$ cat src/rtl/bist_pattern_driver_pkg.sv
// Shared types and polynomial helpers for the BIST pattern driver.
// LFSR is x^8+x^6+x^5+x^4+1 (Fibonacci), MISR is x^6+x+1 (Galois).
package bist_pkg;

   typedef enum logic [1:0] {
      ST_IDLE  = 2'd0,
      ST_RUN   = 2'd1,
      ST_FLUSH = 2'd2,
      ST_DONE  = 2'd3
   } bist_state_t;

   localparam logic [7:0] LFSR_TAPS = 8'b1011_1000;
   // Feedback from sig[5] folds into bits 0 and 1 (the x and 1 terms).
   localparam logic [5:0] MISR_TAPS = 6'b00_0011;

   function automatic logic [7:0] lfsr_next(input logic [7:0] s);
      return {s[6:0], ^(s & LFSR_TAPS)};
   endfunction

   function automatic logic [5:0] misr_next(input logic [5:0] s, input logic [5:0] r);
      return {s[4:0], 1'b0} ^ ({6{s[5]}} & MISR_TAPS) ^ r;
   endfunction

endpackage

$ cat src/rtl/bist_pattern_driver_if.sv
// Control, status and DUT-facing signals of the BIST pattern driver.
interface bist_pattern_driver_if #(
   parameter int STIM_W = 8,
   parameter int RESP_W = 6,
   parameter int CNT_W  = 16
);
   // start is a level request honoured only in IDLE/DONE (no ready side);
   // abort is a level that wins over everything; busy/done/pass are status levels.
   logic              start;
   logic              abort;
   logic [CNT_W-1:0]  num_patterns;
   logic [RESP_W-1:0] golden;
   logic [STIM_W-1:0] stim;
   logic [RESP_W-1:0] resp;
   logic              busy;
   logic              done;
   logic [RESP_W-1:0] signature;
   logic              pass;

   modport master (
      output start, abort, num_patterns, golden, resp,
      input  stim, busy, done, signature, pass
   );

   modport slave (
      input  start, abort, num_patterns, golden, resp,
      output stim, busy, done, signature, pass
   );
endinterface

$ cat src/rtl/bist_pattern_driver_misr.sv
// Signature register with seed load and capture enable.
// BIST_RESP_REG_EN inserts a response register and delays the capture enable by one cycle.
module bist_misr
   import bist_pkg::*;
#(
   parameter int                RESP_W    = 6,
   parameter logic [RESP_W-1:0] MISR_SEED = 6'h00
) (
   input  logic              clk,
   input  logic              rst_n,
   input  logic              load_i,
   input  logic              cap_i,
   input  logic              abort_i,
   input  logic [RESP_W-1:0] resp_i,
   output logic [RESP_W-1:0] sig_o
);

   logic [RESP_W-1:0] sig_q;
   logic [RESP_W-1:0] data;
   logic              en;

`ifdef BIST_RESP_REG_EN
   logic [RESP_W-1:0] resp_q;
   logic              en_q;

   always_ff @(posedge clk or negedge rst_n) begin
      if (!rst_n) begin
         resp_q <= '0;
         en_q   <= 1'b0;
      end else begin
         resp_q <= resp_i;
         en_q   <= cap_i;
      end
   end

   assign data = resp_q;
   assign en   = en_q && !abort_i;
`else
   assign data = resp_i;
   assign en   = cap_i && !abort_i;
`endif

   always_ff @(posedge clk or negedge rst_n) begin
      if (!rst_n) begin
         sig_q <= MISR_SEED;
      end else if (load_i) begin
         sig_q <= MISR_SEED;
      end else if (en) begin
         sig_q <= misr_next(sig_q, data);
      end
   end

   assign sig_o = sig_q;

endmodule

$ cat src/rtl/bist_pattern_driver.sv
// LFSR stimulus / MISR response harness for flat logic clouds.
// BIST_RESP_REG_EN selects the registered-response variant (adds the FLUSH cycle).
module bist_pattern_driver
   import bist_pkg::*;
#(
   parameter int                STIM_W    = 8,
   parameter int                RESP_W    = 6,
   parameter int                CNT_W     = 16,
   parameter logic [STIM_W-1:0] LFSR_SEED = 8'hA5,
   parameter logic [RESP_W-1:0] MISR_SEED = 6'h00
) (
   input  logic                 clk,
   input  logic                 rst_n,
   bist_pattern_driver_if.slave bus,
   output bist_state_t          state_o
);

   // An all-zero seed would lock the LFSR.
   localparam logic [STIM_W-1:0] SEED_EFF = (LFSR_SEED == '0) ? STIM_W'(1) : LFSR_SEED;

   bist_state_t       state_q, state_d;
   logic [CNT_W-1:0]  rem_q, rem_d;
   logic [STIM_W-1:0] lfsr_q, lfsr_d;
   logic [RESP_W-1:0] sig;
   logic              load;
   logic              cap;

   always_ff @(posedge clk or negedge rst_n) begin
      if (!rst_n) begin
         state_q <= ST_IDLE;
         rem_q   <= '0;
         lfsr_q  <= SEED_EFF;
      end else begin
         state_q <= state_d;
         rem_q   <= rem_d;
         lfsr_q  <= lfsr_d;
      end
   end

   always_comb begin
      state_d = state_q;
      rem_d   = rem_q;
      lfsr_d  = lfsr_q;
      load    = 1'b0;
      cap     = 1'b0;
      case (state_q)
         ST_IDLE, ST_DONE: begin
            if (bus.start) begin
               load    = 1'b1;
               rem_d   = bus.num_patterns;
               lfsr_d  = SEED_EFF;
               state_d = (bus.num_patterns == '0) ? ST_DONE : ST_RUN;
            end
         end
         ST_RUN: begin
            cap    = 1'b1;
            lfsr_d = lfsr_next(lfsr_q);
            rem_d  = rem_q - CNT_W'(1);
            if (rem_q == CNT_W'(1)) begin
`ifdef BIST_RESP_REG_EN
               state_d = ST_FLUSH;
`else
               state_d = ST_DONE;
`endif
            end
         end
         ST_FLUSH: state_d = ST_DONE;
         default:  state_d = ST_IDLE;
      endcase
      // Abort freezes stimulus, count and signature where they are.
      if (bus.abort) begin
         state_d = ST_IDLE;
         rem_d   = rem_q;
         lfsr_d  = lfsr_q;
         load    = 1'b0;
         cap     = 1'b0;
      end
   end

   bist_misr #(
      .RESP_W    (RESP_W),
      .MISR_SEED (MISR_SEED)
   ) u_misr (
      .clk     (clk),
      .rst_n   (rst_n),
      .load_i  (load),
      .cap_i   (cap),
      .abort_i (bus.abort),
      .resp_i  (bus.resp),
      .sig_o   (sig)
   );

   assign bus.stim      = lfsr_q;
   assign bus.signature = sig;
   assign bus.busy      = (state_q == ST_RUN) || (state_q == ST_FLUSH);
   assign bus.done      = (state_q == ST_DONE);
   assign bus.pass      = (state_q == ST_DONE) && (sig == bus.golden);
   assign state_o       = state_q;

endmodule

$ cat src/flat_wrapper.sv
// flat-port wrapper written by rule: the top's interface ports become plain ports
module bist_pattern_driver_flat import bist_pkg::*;
#(
   parameter int                STIM_W    = 8,
   parameter int                RESP_W    = 6,
   parameter int                CNT_W     = 16,
   parameter logic [STIM_W-1:0] LFSR_SEED = 8'hA5,
   parameter logic [RESP_W-1:0] MISR_SEED = 6'h00
)
  (clk, rst_n, state_o, bus_start, bus_abort, bus_num_patterns, bus_golden, bus_resp, bus_stim, bus_busy, bus_done, bus_signature, bus_pass);
  bist_pattern_driver_if #(.STIM_W(STIM_W), .RESP_W(RESP_W), .CNT_W(CNT_W)) bus_i ();
  input  logic clk;
  input  logic rst_n;
  output bist_state_t state_o;
  input wire logic [$bits(bus_i.start)-1:0] bus_start;
  input wire logic [$bits(bus_i.abort)-1:0] bus_abort;
  input wire logic [$bits(bus_i.num_patterns)-1:0] bus_num_patterns;
  input wire logic [$bits(bus_i.golden)-1:0] bus_golden;
  input wire logic [$bits(bus_i.resp)-1:0] bus_resp;
  output wire logic [$bits(bus_i.stim)-1:0] bus_stim;
  output wire logic [$bits(bus_i.busy)-1:0] bus_busy;
  output wire logic [$bits(bus_i.done)-1:0] bus_done;
  output wire logic [$bits(bus_i.signature)-1:0] bus_signature;
  output wire logic [$bits(bus_i.pass)-1:0] bus_pass;
  assign bus_i.start = bus_start;
  assign bus_i.abort = bus_abort;
  assign bus_i.num_patterns = bus_num_patterns;
  assign bus_i.golden = bus_golden;
  assign bus_i.resp = bus_resp;
  assign bus_stim = bus_i.stim;
  assign bus_busy = bus_i.busy;
  assign bus_done = bus_i.done;
  assign bus_signature = bus_i.signature;
  assign bus_pass = bus_i.pass;
  bist_pattern_driver #(.STIM_W(STIM_W), .RESP_W(RESP_W), .CNT_W(CNT_W), .LFSR_SEED(LFSR_SEED), .MISR_SEED(MISR_SEED)) u_core (.clk(clk), .rst_n(rst_n), .bus(bus_i), .state_o(state_o));
endmodule
$ cat config.mk
export PLATFORM = ihp-sg13g2
export DESIGN_NAME = bist_pattern_driver_flat
export DESIGN_NICKNAME = d
export VERILOG_FILES = /design/src/rtl/bist_pattern_driver_pkg.sv /design/src/rtl/bist_pattern_driver_if.sv /design/src/rtl/bist_pattern_driver_misr.sv /design/src/rtl/bist_pattern_driver.sv /design/src/flat_wrapper.sv
export SDC_FILE = /design/constraint.sdc
export NUM_CORES = 1
export LEC_CHECK = 0
export ABC_AREA = 1
export CORE_MARGIN = 24
export CORE_UTILIZATION = 56
export CTS_CLUSTER_DIAMETER = 120
export DETAILED_ROUTE_END_ITERATION = 8
export DONT_BUFFER_PORTS = 1
export HOLD_SLACK_MARGIN = 0.1
export PLACE_DENSITY = 0.79
export SKIP_CTS_REPAIR_TIMING = 1
export SLEW_MARGIN = 20
export SYNTH_ARGS = -nofsm -noshare
export SYNTH_HDL_FRONTEND = slang
export SYNTH_HIERARCHICAL = 1
export SYNTH_SLANG_ARGS = --single-unit
$ cat constraint.sdc
create_clock -name clk -period 1.2 [get_ports clk]
set_input_delay 0.18 -clock clk [delete_from_list [all_inputs] [get_ports clk]]
set_output_delay 0.18 -clock clk [all_outputs]
set_load 0.005 [all_outputs]
== Word level (Yosys, flattened, before mapping) ==
Index checks and enable logic that the tools add are counted.

* Bits in registers: 32
* Latch bits: 0
* Memory bits (writable): 0
* Memory bits (read-only): 0
* Input port bits: 32
* Output and inout bits: 19
* Word-level logic and storage cells: 44
* Memories kept: 0

* Add/subtract/negate cells: 1
* Multipliers: 0
* Divide/modulo/power cells: 0
* $lt $le $gt $ge: 0
* Equality and inequality tests: 8
* Shift-type cells: 0
* Multiplexer cells: 16
* Bitwise gates (word level): 3
* Reductions and logical operators: 12

{| class="wikitable"
|+ Operator list
! kind !! number
|-
| 16-bit case mux with 2 select lines || 1
|-
| 16-bit by 1-bit equality test with 1-bit output (second input constant) || 1
|-
| 16-bit logical NOT || 1
|-
| 16-bit two-way mux || 1
|-
| 8-bit case mux with 2 select lines || 1
|-
| 16-bit by 1-bit subtractor with 16-bit output (second input constant) || 1
|-
| 6-bit two-way mux || 2
|-
| 2-bit two-way mux || 4
|-
| 8-bit two-way mux || 1
|-
| 8-bit XOR reduction || 1
|-
| 6-bit equality test || 1
|-
| 2-bit case mux with 3 select lines || 1
|-
| 6-bit by 2-bit XOR with 6-bit output || 1
|-
| 6-bit XOR || 1
|-
| 1-bit two-way mux || 5
|-
| 2-bit equality test (second input constant) || 2
|-
| 2-bit nonzero test || 2
|-
| 3-bit by 2-bit inequality test with 1-bit output (second input constant) || 1
|-
| 3-bit inequality test (second input constant) || 1
|-
| 3-bit AND reduction || 1
|-
| 2-bit by 1-bit equality test with 1-bit output (second input constant) || 1
|-
| 1-bit logical AND || 2
|-
| 2-bit logical NOT || 1
|-
| 2-bit inequality test (second input constant) || 1
|-
| other kinds (5) || 5
|}

== Logic depth before layout (Yosys ltp) ==
Gate-level depths: netlist of run 1.

* Word-level depth: 6
* Mapped depth: 9
* Mapped depth without buffers: 9

== Modules after synthesis ==
Netlist of run 1, hierarchy kept.

{| class="wikitable"
|+ Modules (own cells, without submodules)
! module !! instances !! cells an instance !! area an instance (µm²) !! sequential area each (µm²)
|-
| bist_pattern_driver || 1 || 225 || 2933.6 || 1273.7
|-
| bist_misr || 1 || 39 || 586.1 || 293.9
|}

== Worst setup path before layout of run 1 ==
No wires, ideal clock.

* Kind: reg2reg
* From: reg u_core.state_q[0], in the netlist u_core/state_o[0]
* To: reg u_core.u_misr.sig_q[1], in the netlist u_core/u_misr/sig_o[1]
* Setup time: 0.120 ns
* Arrival time: 1.038 ns
* Required time: 1.080 ns
* Setup slack: 0.042 ns
* Stages on the path, launching flop included: 9
* Path buffers: 0
* Clock period less this slack: 1.158 ns
* Cell sequence: dfrbpq_1 inv_1 nor2_2 inv_4 nor2_2 inv_4 o21ai_1 nand2b_1 nand2_1

* Cells in the longest elaborated chain, start to end: 5
* Elaborated cells on any way between the ends: 11
* Those cells by class: eq/ne: 2; mux: 5; reduce/logical: 4

{| class="wikitable"
|+ RTL lines
! element !! RTL line !! text
|-
| start: declaration || bist_pattern_driver.sv:21 || <nowiki>bist_state_t state_q, state_d;</nowiki>
|-
| start signal: assignment || bist_pattern_driver.sv:34 || <nowiki>state_q <= state_d;</nowiki>
|-
| 2-bit by 1-bit equality test with 1-bit output || bist_pattern_driver.sv:46 || <nowiki>case (state_q)</nowiki>
|-
| 1-bit two-way mux || bist_pattern_driver.sv:46 ||
|-
| 1-bit two-way mux || bist_pattern_driver.sv:71 || <nowiki>if (bus.abort) begin</nowiki>
|-
| via u_core.cap || bist_pattern_driver.sv:26 || <nowiki>logic cap;</nowiki>
|-
| 1-bit logical AND || bist_pattern_driver_misr.sv:40 || <nowiki>assign en = cap_i && !abort_i;</nowiki>
|-
| 2-bit nonzero test (no source line) || -- ||
|-
| end signal: assignment || bist_pattern_driver_misr.sv:49 || <nowiki>sig_q <= misr_next(sig_q, data);</nowiki>
|-
| end: declaration || bist_pattern_driver_misr.sv:18 || <nowiki>logic [RESP_W-1:0] sig_q;</nowiki>
|}

The timed path passes the listed nets, and every way through them passes these cells.
A chain may end at the register's enable or synchronous reset.

== Worst setup path after layout of run 1 ==
* From: reg u_core.state_q[0], in the netlist u_core/state_o[0]
* To: reg u_core.u_misr.sig_q[5], in the netlist u_core/u_misr/sig_o[5]

The elaborated chain is that of the path after synthesis.

==> results of run 1 <==
layout by cell type (no fill, tap or decap):
master	synthesis	routed
dfrbpq_2	0	3
buf_4	2	11
mux2_1	1	1
buf_2	2	2
nand2_1	48	48
inv_8	1	1
buf_1	0	15
nor3_2	1	3
xor2_1	8	8
o21ai_1	32	32
inv_1	46	46
nor3_1	4	2
nand4_1	2	2
nand3b_1	3	3
a21oi_1	14	12
nor2_1	25	24
nor2b_1	2	2
a21o_1	1	1
xnor2_1	2	2
inv_4	2	2
nor4_2	0	1
a21oi_2	1	3
dfrbpq_1	32	29
nand2b_1	5	5
a22oi_1	7	7
nand3_1	13	13
nor2_2	6	7
nand2_2	1	1
and2_1	1	1
dlygate4sd3_1	0	3
nor4_1	2	1
state kept, by name (all words and copies together) (netlist names):
register and cells:
u_core/rem_q 16, u_core/state_o 2, u_core/u_misr/sig_o 6, u_core/bus.stim 8
power groups by stage:
| stage | sequential, mW | clock, mW | combinational [mW] |
|---|---|---|---|
| after global placement | 2.37 | 0 | 1.30 |
| after CTS | 2.37 | 0.531 | 1.35 |
| final | 2.37 | 0.515 | 1.44 |
| after floorplan | 2.29 | 0 | 1.05 |
| after detailed placement | 2.38 | 0 | 1.35 |
| after global routing | 2.43 | 0.569 | 1.62 |
metal layers:
layer   GRT usage [%]  share of wire, %  vias up
Metal1              -                 -      924
Metal2          15.05                51      808
Metal3          9.842                46       46
Metal4              0               2.5        2
Metal5              0              0.10        -
worst min-delay path by stage:
stage,endpoint,slack (ps)
2_1_floorplan,u_core/state_o[0]$_DFFE_PN0P_,250
3_3_place_gp,u_core/state_o[0]$_DFFE_PN0P_,260
3_5_place_dp,u_core/state_o[0]$_DFFE_PN0P_,260
4_1_cts,u_core/state_o[0]$_DFFE_PN0P_,30
5_1_grt,u_core/bus.stim[4]$_DFFE_PN0P_,50
6_report,u_core/bus.stim[4]$_DFFE_PN0P_,60
layout make-up:
class / instances / area share [%]
multi-input cells: 179 / 42.94
flip-flops and latches: 32 / 40.82
inverters: 49 / 7.533
repair buffers: 22 / 5.320
clock buffers: 9 / 3.390
stage by stage:
stage | utilization, % | hold slack (ps)
floorplan | - | 253.8
global placement | 59.61 | 263.8
detailed placement | 59.61 | 264.8
CTS | 61.79 | 29.73
global route | 64.36 | 50.06
finish | 64.36 | 61.66
critical path, cell delays in order (launching register included):
cell and delay (ps):
dfrbpq_1 230, inv_1 90, nor2_2 100, inv_4 60, nor2_2 90, inv_4 40
o21ai_1 220, buf_1 140, o21ai_1 60
cell families after synthesis:
| family | count (synthesis) | synth area share [%] |
|---|---|---|
| mux | 1 | 0.5155 |
| xor+xnor | 10 | 4.124 |
| buf+inv | 53 | 9.588 |
| flops | 32 | 44.54 |
| compound gates | 55 | 14.79 |
| simple gates | 113 | 26.45 |
==> metrics.txt, run 1 <==
Metal2 Wirelength roughly 3.6 mm; fin crit period about 1100 ps; Logic pwr share about a third; Port Buf Inserts 0; num rows 20; Worst-Skew Late Latency approximately 220 ps; Power Total approximately 4.3 mW; outcome completed; Die W around 130 um; Flop pwr share between 50% and 60%; DR DRC count 0; Area after DPL about 3600 um^2; top-area cell type share of the netlist area 44.54%; Vias approximately 1800; Final Hold Vio Count 0; clock skew roughly 5.6 ps; FF-to-FF End u_core/u_misr/sig_o[5]$_DFFE_PN0P_; post-synthesis net count a little under 300; Worst Path Max Fanout 8; top cell type by total area after synthesis dfrbpq_1; Slew Limit Fails 0; dpl hpwl about 5.6 mm; global-route wire length before repair about 11 mm; Critical Path Sink u_core/u_misr/sig_o[5]$_DFFE_PN0P_; RR Startpoint u_core/state_o[0]$_DFFE_PN0P_; vias per cell around 6.1; area grow syn2layout 9.485%; Avg WL per Cell 24.17 um; area of the core between 5000 and 6000 um^2; Crit. Startpoint u_core/state_o[0]$_DFFE_PN0P_; WL Metal3 around 3.3 mm; Yosys reg bits 32; CTS tree done; RSZ-0062 raised after global routing yes; fin cells between 200 and 300; Fill cells 322; Distinct cells, synth 27; maximum number of pins on one net before global-route repair 33; Root Driver buf_4; Placer Congestion approximately 0.55; CP Capture Type flop; Metal4 routed WL 179 um; number of antenna violations at the first check in global routing 0; Clock transition at path regs 40 ps; pwr dens between 1000 and 1500 nW/um^2; io pins 51; worst vdd ir slightly below 9 mV; grt total ovfl 0; Die ar. roughly 16000 um^2; Max-cap violations 0; total CTS buffers 9; leakage power around 150 nW; Commonest cells post-synth nand2_1 (48), inv_1 (46), dfrbpq_1 (32), o21ai_1 (32), nor2_1 (25); register area share after synthesis between 40% and 50%; max-fanout violation count 0; drt pass-1 iters 4; fin crit share between 90 and 100%; # setup viols final 0; synthesized area per cell roughly 13 um^2; CP Data Required Time between 1000 and 1500 ps; clock share of power between 10% and 20%; Net Sw Power between 1 and 1.5 mW; DR iter-0 viols between 90 and 100; DRT Wirelength between 7 and 8 mm; Max Clock Freq around 870 MHz; Pint roughly 3 mW; CP Launch Type flop; CP arrival approximately 1200 ps; Post-Syn Instances about 260; Setup Crit Path Kind flop to flop; multi-input logic area between 1500 and 2000 um^2; Slew HR about 90%; layout cell share with drive strength beyond 1 a little under an eighth; number of global-route vias before repair roughly 1700; Max Root-Sink Buffers 2; design area roughly 3900 um^2; Die Y about 130 um; Place WS 63.37 ps; Post-Syn Area between 3000 and 4000 um^2; fin worst setup slack 54.22 ps; register area around 1600 um^2; number of antenna diodes 0; H-tree levels 3; worst-margin pin slew 240.7 ps; Primary FF master, synth dfrbpq_1; all-layer global routing usage under 10%; Starting Density 58.79%; fin nets approximately 330; leading post-synthesis cells by cell area dfrbpq_1 (45%), nand2_1 (9.9%), o21ai_1 (8.2%); antenna viol nets, final 0; # clock sinks 32; total negative slack 0 ps; placed instance count between 200 and 300; most frequent cell after synthesis nand2_1; Ys Warns 5; tap cell count 0; Worst Hold Class input port to async pin; R2R depth 8; Worst R2R Setup Slack approximately 54 ps; sw frac 32.07%
Note: power is estimated with default switching activity, not from simulation.
==> inputs of run 2 (changes only) <==
RECOVER_POWER = 50   (was default)
SETUP_SLACK_MARGIN = 0.02   (was default)
==> metrics.txt, run 2 (synthesized netlist as in run 1, its figures left out) <==
CP Launch Type input port; drt pass-1 iters 4 (unchanged); Port Buf Inserts 0 (unchanged); leakage power 150.1 nW (+0.70%); Root Driver buf_4; number of antenna violations at the first check in global routing 0 (unchanged); all-layer global routing usage 6.080% (unchanged); fin worst setup slack 91.86 ps (+37.64 ps); cell repeated most along the worst path nor2_1; H-tree levels 3 (unchanged); Slowest-stage cell, CP dlygate4sd3_1; DR DRC count 0 (unchanged); register area 1573 um^2 (unchanged); area of the core 5988 um^2 (unchanged); worst-margin pin slew 243.6 ps (+2.928 ps); DR iter-0 viols 91 (unchanged); Worst Path Max Fanout 8 (unchanged); CP bufs+invs 2 (-2); slowest stage delay, CP 390 ps (+160 ps); Final Hold Vio Count 0 (unchanged); Clock transition at path regs 40 ps (about the same); CP Capture Type flop; Top Family by Delay on Critical Path buffers and inverters; layout cell share with drive strength beyond 1 10.00% (-1.7 points); Worst-Skew Late Latency 220 ps (about the same); CP arrival 1200 ps (-40 ps); Avg WL per Cell 24.35 um (+0.73%); # setup viols final 0 (unchanged); antenna viol nets, final 0 (unchanged); Die W 127.3 um (unchanged); Max Root-Sink Buffers 2 (unchanged); Place WS 63.37 ps (unchanged); commonest non-fill, non-tap cell in the layout nand2_1; Power Total 4.281 mW (-0.97%); total CTS buffers 9 (unchanged); Max Clock Freq 902.4 MHz (+3.4%); multi-input logic area 1629 um^2 (-1.5%); number of antenna diodes 0 (unchanged); fin nets 324 (-0.31%); vias per cell 6.141 (+0.40%); Die Y 127.3 um (unchanged); Placer Congestion 0.5468 (unchanged); grt total ovfl 0 (unchanged); Fill cells 330 (+2.5%); dpl hpwl 5.574 mm (unchanged); global-route wire length before repair 10.79 mm (unchanged); # clock sinks 32 (unchanged); Vias 1781 (+0.056%); fin crit share 92.35% (-3.1 points); tap cell count 0 (unchanged); total negative slack 0 ps (unchanged); Max-cap violations 0 (unchanged); commonest non-fill, non-tap cells in the layout nand2_1 (48), inv_1 (45), o21ai_1 (32); fin util 63.76% (-0.61 points); Die ar. 16200 um^2 (unchanged); CTS tree done; Setup Crit Path Kind input port to flop; outcome completed; CP Data Required Time 1290 ps (about the same); pwr dens 1121 nW/um^2 (about the same); Starting Density 58.79% (unchanged); Slew Limit Fails 0 (unchanged); Worst Hold Class input port to async pin; Most flops, register u_core/rem_q; critical-path cell list dlygate4sd3_1 > a21oi_2 > nand2_2 > buf_1 > nor2_1 > nor2_1 > a21oi_1; num rows 20 (unchanged); area grow syn2layout 8.454%; fin crit period 1108 ps (-37.64 ps); io pins 51 (unchanged); clock skew 6.434 ps (+0.8258 ps); number of global-route vias before repair 1729 (unchanged); maximum number of pins on one net before global-route repair 33 (unchanged); max-fanout violation count 0 (unchanged); DRT Wirelength 7.061 mm (+0.38%); number of flip-flops in the largest register 16 (unchanged); Slew HR 90.28% (-0.12 points); worst vdd ir 8.941 mV (+3.3%)
## run 2: cell count changes in the layout (fill, tap and decap cells not counted), sizes merged
cell,previous run,this run
dlygate4sd3,3,4
buf,28,26
## run 2: layout make-up
| type | count | area share, % |
|---|---|---|
| Multi-Input combinational cell | 179 | 42.68 |
| Inverter | 49 | 7.652 |
| Timing Repair Buffer | 21 | 5.038 |
| Sequential cell | 32 | 41.21 |
| Clock buffer | 9 | 3.422 |
## run 2: where the power goes
part	internal, mW	switching, mW	total [mW]
Sequential	2.10	0.260	2.36
Combinational	0.537	0.868	1.41
Clock	0.274	0.239	0.512
## run 2: through the flow
step | std cells | area (um^2) | hold slack [ps]
6_report | 290 | 3818 | 62.10
2_1_floorplan | 264 | 3520 | 253.8
3_5_place_dp | 273 | 3569 | 264.8
4_1_cts | 282 | 3700 | 29.73
3_3_place_gp | 273 | 3569 | 263.8
5_1_grt | 290 | 3818 | 45.23
## run 2: worst paths after layout
kind / start / end / slack, ps / cells after the start
min reg2reg: u_core/rem_q[12]$_DFFE_PN0P_ / u_core/rem_q[12]$_DFFE_PN0P_ / 300 / 2
min: rst_n / u_core/bus.stim[4]$_DFFE_PN0P_ / 60 / 0
min in group clk: bus_resp[4] / u_core/u_misr/sig_o[4]$_DFFE_PN0P_ / 110 / 3
max in group asynchronous: rst_n / u_core/rem_q[12]$_DFFE_PN0P_ / 1110 / 0
max reg2reg: u_core/state_o[0]$_DFFE_PN0P_ / u_core/rem_q[5]$_DFFE_PN0P_ / 100 / 7
max: bus_abort / u_core/rem_q[5]$_DFFE_PN0P_ / 90 / 7
## run 2: routing by layer
layer / share of wire (%) / up-vias / track usage, % / routed length (um)
Metal1: - / 924 / - / -
Metal2: 50 / 816 / 15.05 / 3558
Metal3: 46 / 41 / 9.842 / 3266
Metal4: 3.3 / 0 / 0 / 236
Metal5: 0 / - / 0 / 0
==> inputs of run 3 (changes only) <==
RECOVER_POWER = 25   (was 50)
==> metrics.txt, run 3 (synthesized netlist as in run 1, its figures left out) <==
Clock transition at path regs 40 ps (about the same); tap cell count 0 (unchanged); Worst Hold Class input port to async pin; Logic pwr share 32.8% (about the same); Place WS 63.37 ps (unchanged); clock share of power 12.0% (about the same); io pins 51 (unchanged); Crit. Startpoint bus_abort; Metal4 routed WL 236 um (unchanged); Pint 2.916 mW (about the same); Die W 127.3 um (unchanged); Max Root-Sink Buffers 2 (unchanged); fin crit share 92.35% (unchanged); num rows 20 (unchanged); register area 1575 um^2 (+0.12%); number of antenna diodes 0 (unchanged); commonest non-fill, non-tap cells in the layout nand2_1 (48), inv_1 (45), o21ai_1 (32); Slew Limit Fails 0 (unchanged); RR Startpoint u_core/state_o[0]$_DFFE_PN0P_; Worst R2R Setup Slack 100 ps (about the same); Die ar. 16200 um^2 (unchanged); layout cell share with drive strength beyond 1 10.34% (+0.34 points); Most flops, register u_core/rem_q; outcome completed; number of global-route vias before repair 1729 (unchanged); worst-margin pin slew 243.6 ps (unchanged); Max Clock Freq 902.4 MHz (unchanged); vias per cell 6.141 (unchanged); antenna viol nets, final 0 (unchanged); clock skew 6.441 ps (+0.006550 ps); total CTS buffers 9 (unchanged); Placer Congestion 0.5468 (unchanged); Net Sw Power 1.367 mW (about the same); fin util 63.79% (about the same); Worst Path Max Fanout 8 (unchanged); # setup viols final 0 (unchanged); number of antenna violations at the first check in global routing 0 (unchanged); worst vdd ir 8.941 mV (unchanged); CP bufs+invs 2 (unchanged); Starting Density 58.79% (unchanged); Avg WL per Cell 24.35 um (unchanged); commonest non-fill, non-tap cell in the layout nand2_1; Top Family by Delay on Critical Path buffers and inverters; critical-path cell list dlygate4sd3_1 > a21oi_2 > nand2_2 > buf_1 > nor2_1 > nor2_1 > a21oi_1; FF-to-FF End u_core/rem_q[5]$_DFFE_PN0P_; max-fanout violation count 0 (unchanged); grt total ovfl 0 (unchanged); DR DRC count 0 (unchanged); leakage power 150.2 nW (about the same); drt pass-1 iters 4 (unchanged); fin crit period 1108 ps (unchanged); slowest stage delay, CP 390 ps (about the same); Port Buf Inserts 0 (unchanged); # clock sinks 32 (unchanged); WL Metal3 3.266 mm (unchanged); CP Capture Type flop; H-tree levels 3 (unchanged); Slew HR 90.28% (unchanged); CP arrival 1200 ps (about the same); Setup Crit Path Kind input port to flop; DR iter-0 viols 91 (unchanged); CP Data Required Time 1290 ps (about the same); Metal2 Wirelength 3.558 mm (unchanged); Power Total 4.284 mW (about the same); total negative slack 0 ps (unchanged); Max-cap violations 0 (unchanged); Slowest-stage cell, CP dlygate4sd3_1; Flop pwr share 55.2% (about the same); Final Hold Vio Count 0 (unchanged); Fill cells 329 (-0.30%); R2R depth 7 (unchanged); maximum number of pins on one net before global-route repair 33 (unchanged); area grow syn2layout 8.505% (about the same); Die Y 127.3 um (unchanged); area of the core 5988 um^2 (unchanged); dpl hpwl 5.574 mm (unchanged); fin nets 324 (unchanged); Vias 1781 (unchanged); fin worst setup slack 91.86 ps (unchanged); multi-input logic area 1629 um^2 (unchanged); CTS tree done; pwr dens 1122 nW/um^2 (about the same); Root Driver buf_4; Worst-Skew Late Latency 220 ps (about the same); sw frac 31.91% (about the same); number of flip-flops in the largest register 16 (unchanged); all-layer global routing usage 6.080% (unchanged); global-route wire length before repair 10.79 mm (unchanged); CP Launch Type input port; DRT Wirelength 7.061 mm (unchanged); cell repeated most along the worst path nor2_1
-- run 3: changes by cell type in the layout (fill, tap and decap cells not counted) --
cell	previous run	this run
dfrbpq_2	3	4
dfrbpq_1	29	28
-- run 3: final cells by class --
cell class	instances	share of cell area, %
Sequential cell	32	41.24
Multi-Input combinational cell	179	42.66
Inverter	49	7.648
Clock buffer	9	3.420
Timing Repair Buffer	21	5.036
-- run 3: metal layers --
metal	up-vias	GRT usage, %	part of all wire [%]
Metal2	816	15.05	50
Metal5	-	0	0
Metal3	41	9.842	46
Metal4	0	0	3.3
Metal1	924	-	-
-- run 3: metrics by stage --
stage          cell area (um^2)  cells  hold slack, ps
3_3_place_gp               3569    273           263.8
3_5_place_dp               3569    273           264.8
4_1_cts                    3700    282           29.73
2_1_floorplan              3520    264           253.8
5_1_grt                    3819    290           45.24
6_report                   3819    290           62.10
-- run 3: power groups by stage --
stage	Sequential, mW	Clock, mW	Combinational [mW]
finish	2.37	0.512	1.41
global route	2.43	0.573	1.58
CTS	2.37	0.531	1.35
detailed placement	2.38	0	1.35
global placement	2.37	0	1.30
floorplan	2.29	0	1.05
-- run 3: how the worst max path moves through the flow --
stage                                    endpoint  slack [ps]  cells after the start
2_1_floorplan  u_core/u_misr/sig_o[1]$_DFFE_PN0P_          40                      8
3_3_place_gp         u_core/rem_q[10]$_DFFE_PN0P_          90                      7
3_5_place_dp         u_core/rem_q[10]$_DFFE_PN0P_          60                      7
4_1_cts                                  bus_pass         -30                      5
5_1_grt             u_core/state_o[1]$_DFFE_PN0P_          -6                      5
6_report              u_core/rem_q[5]$_DFFE_PN0P_          90                      7
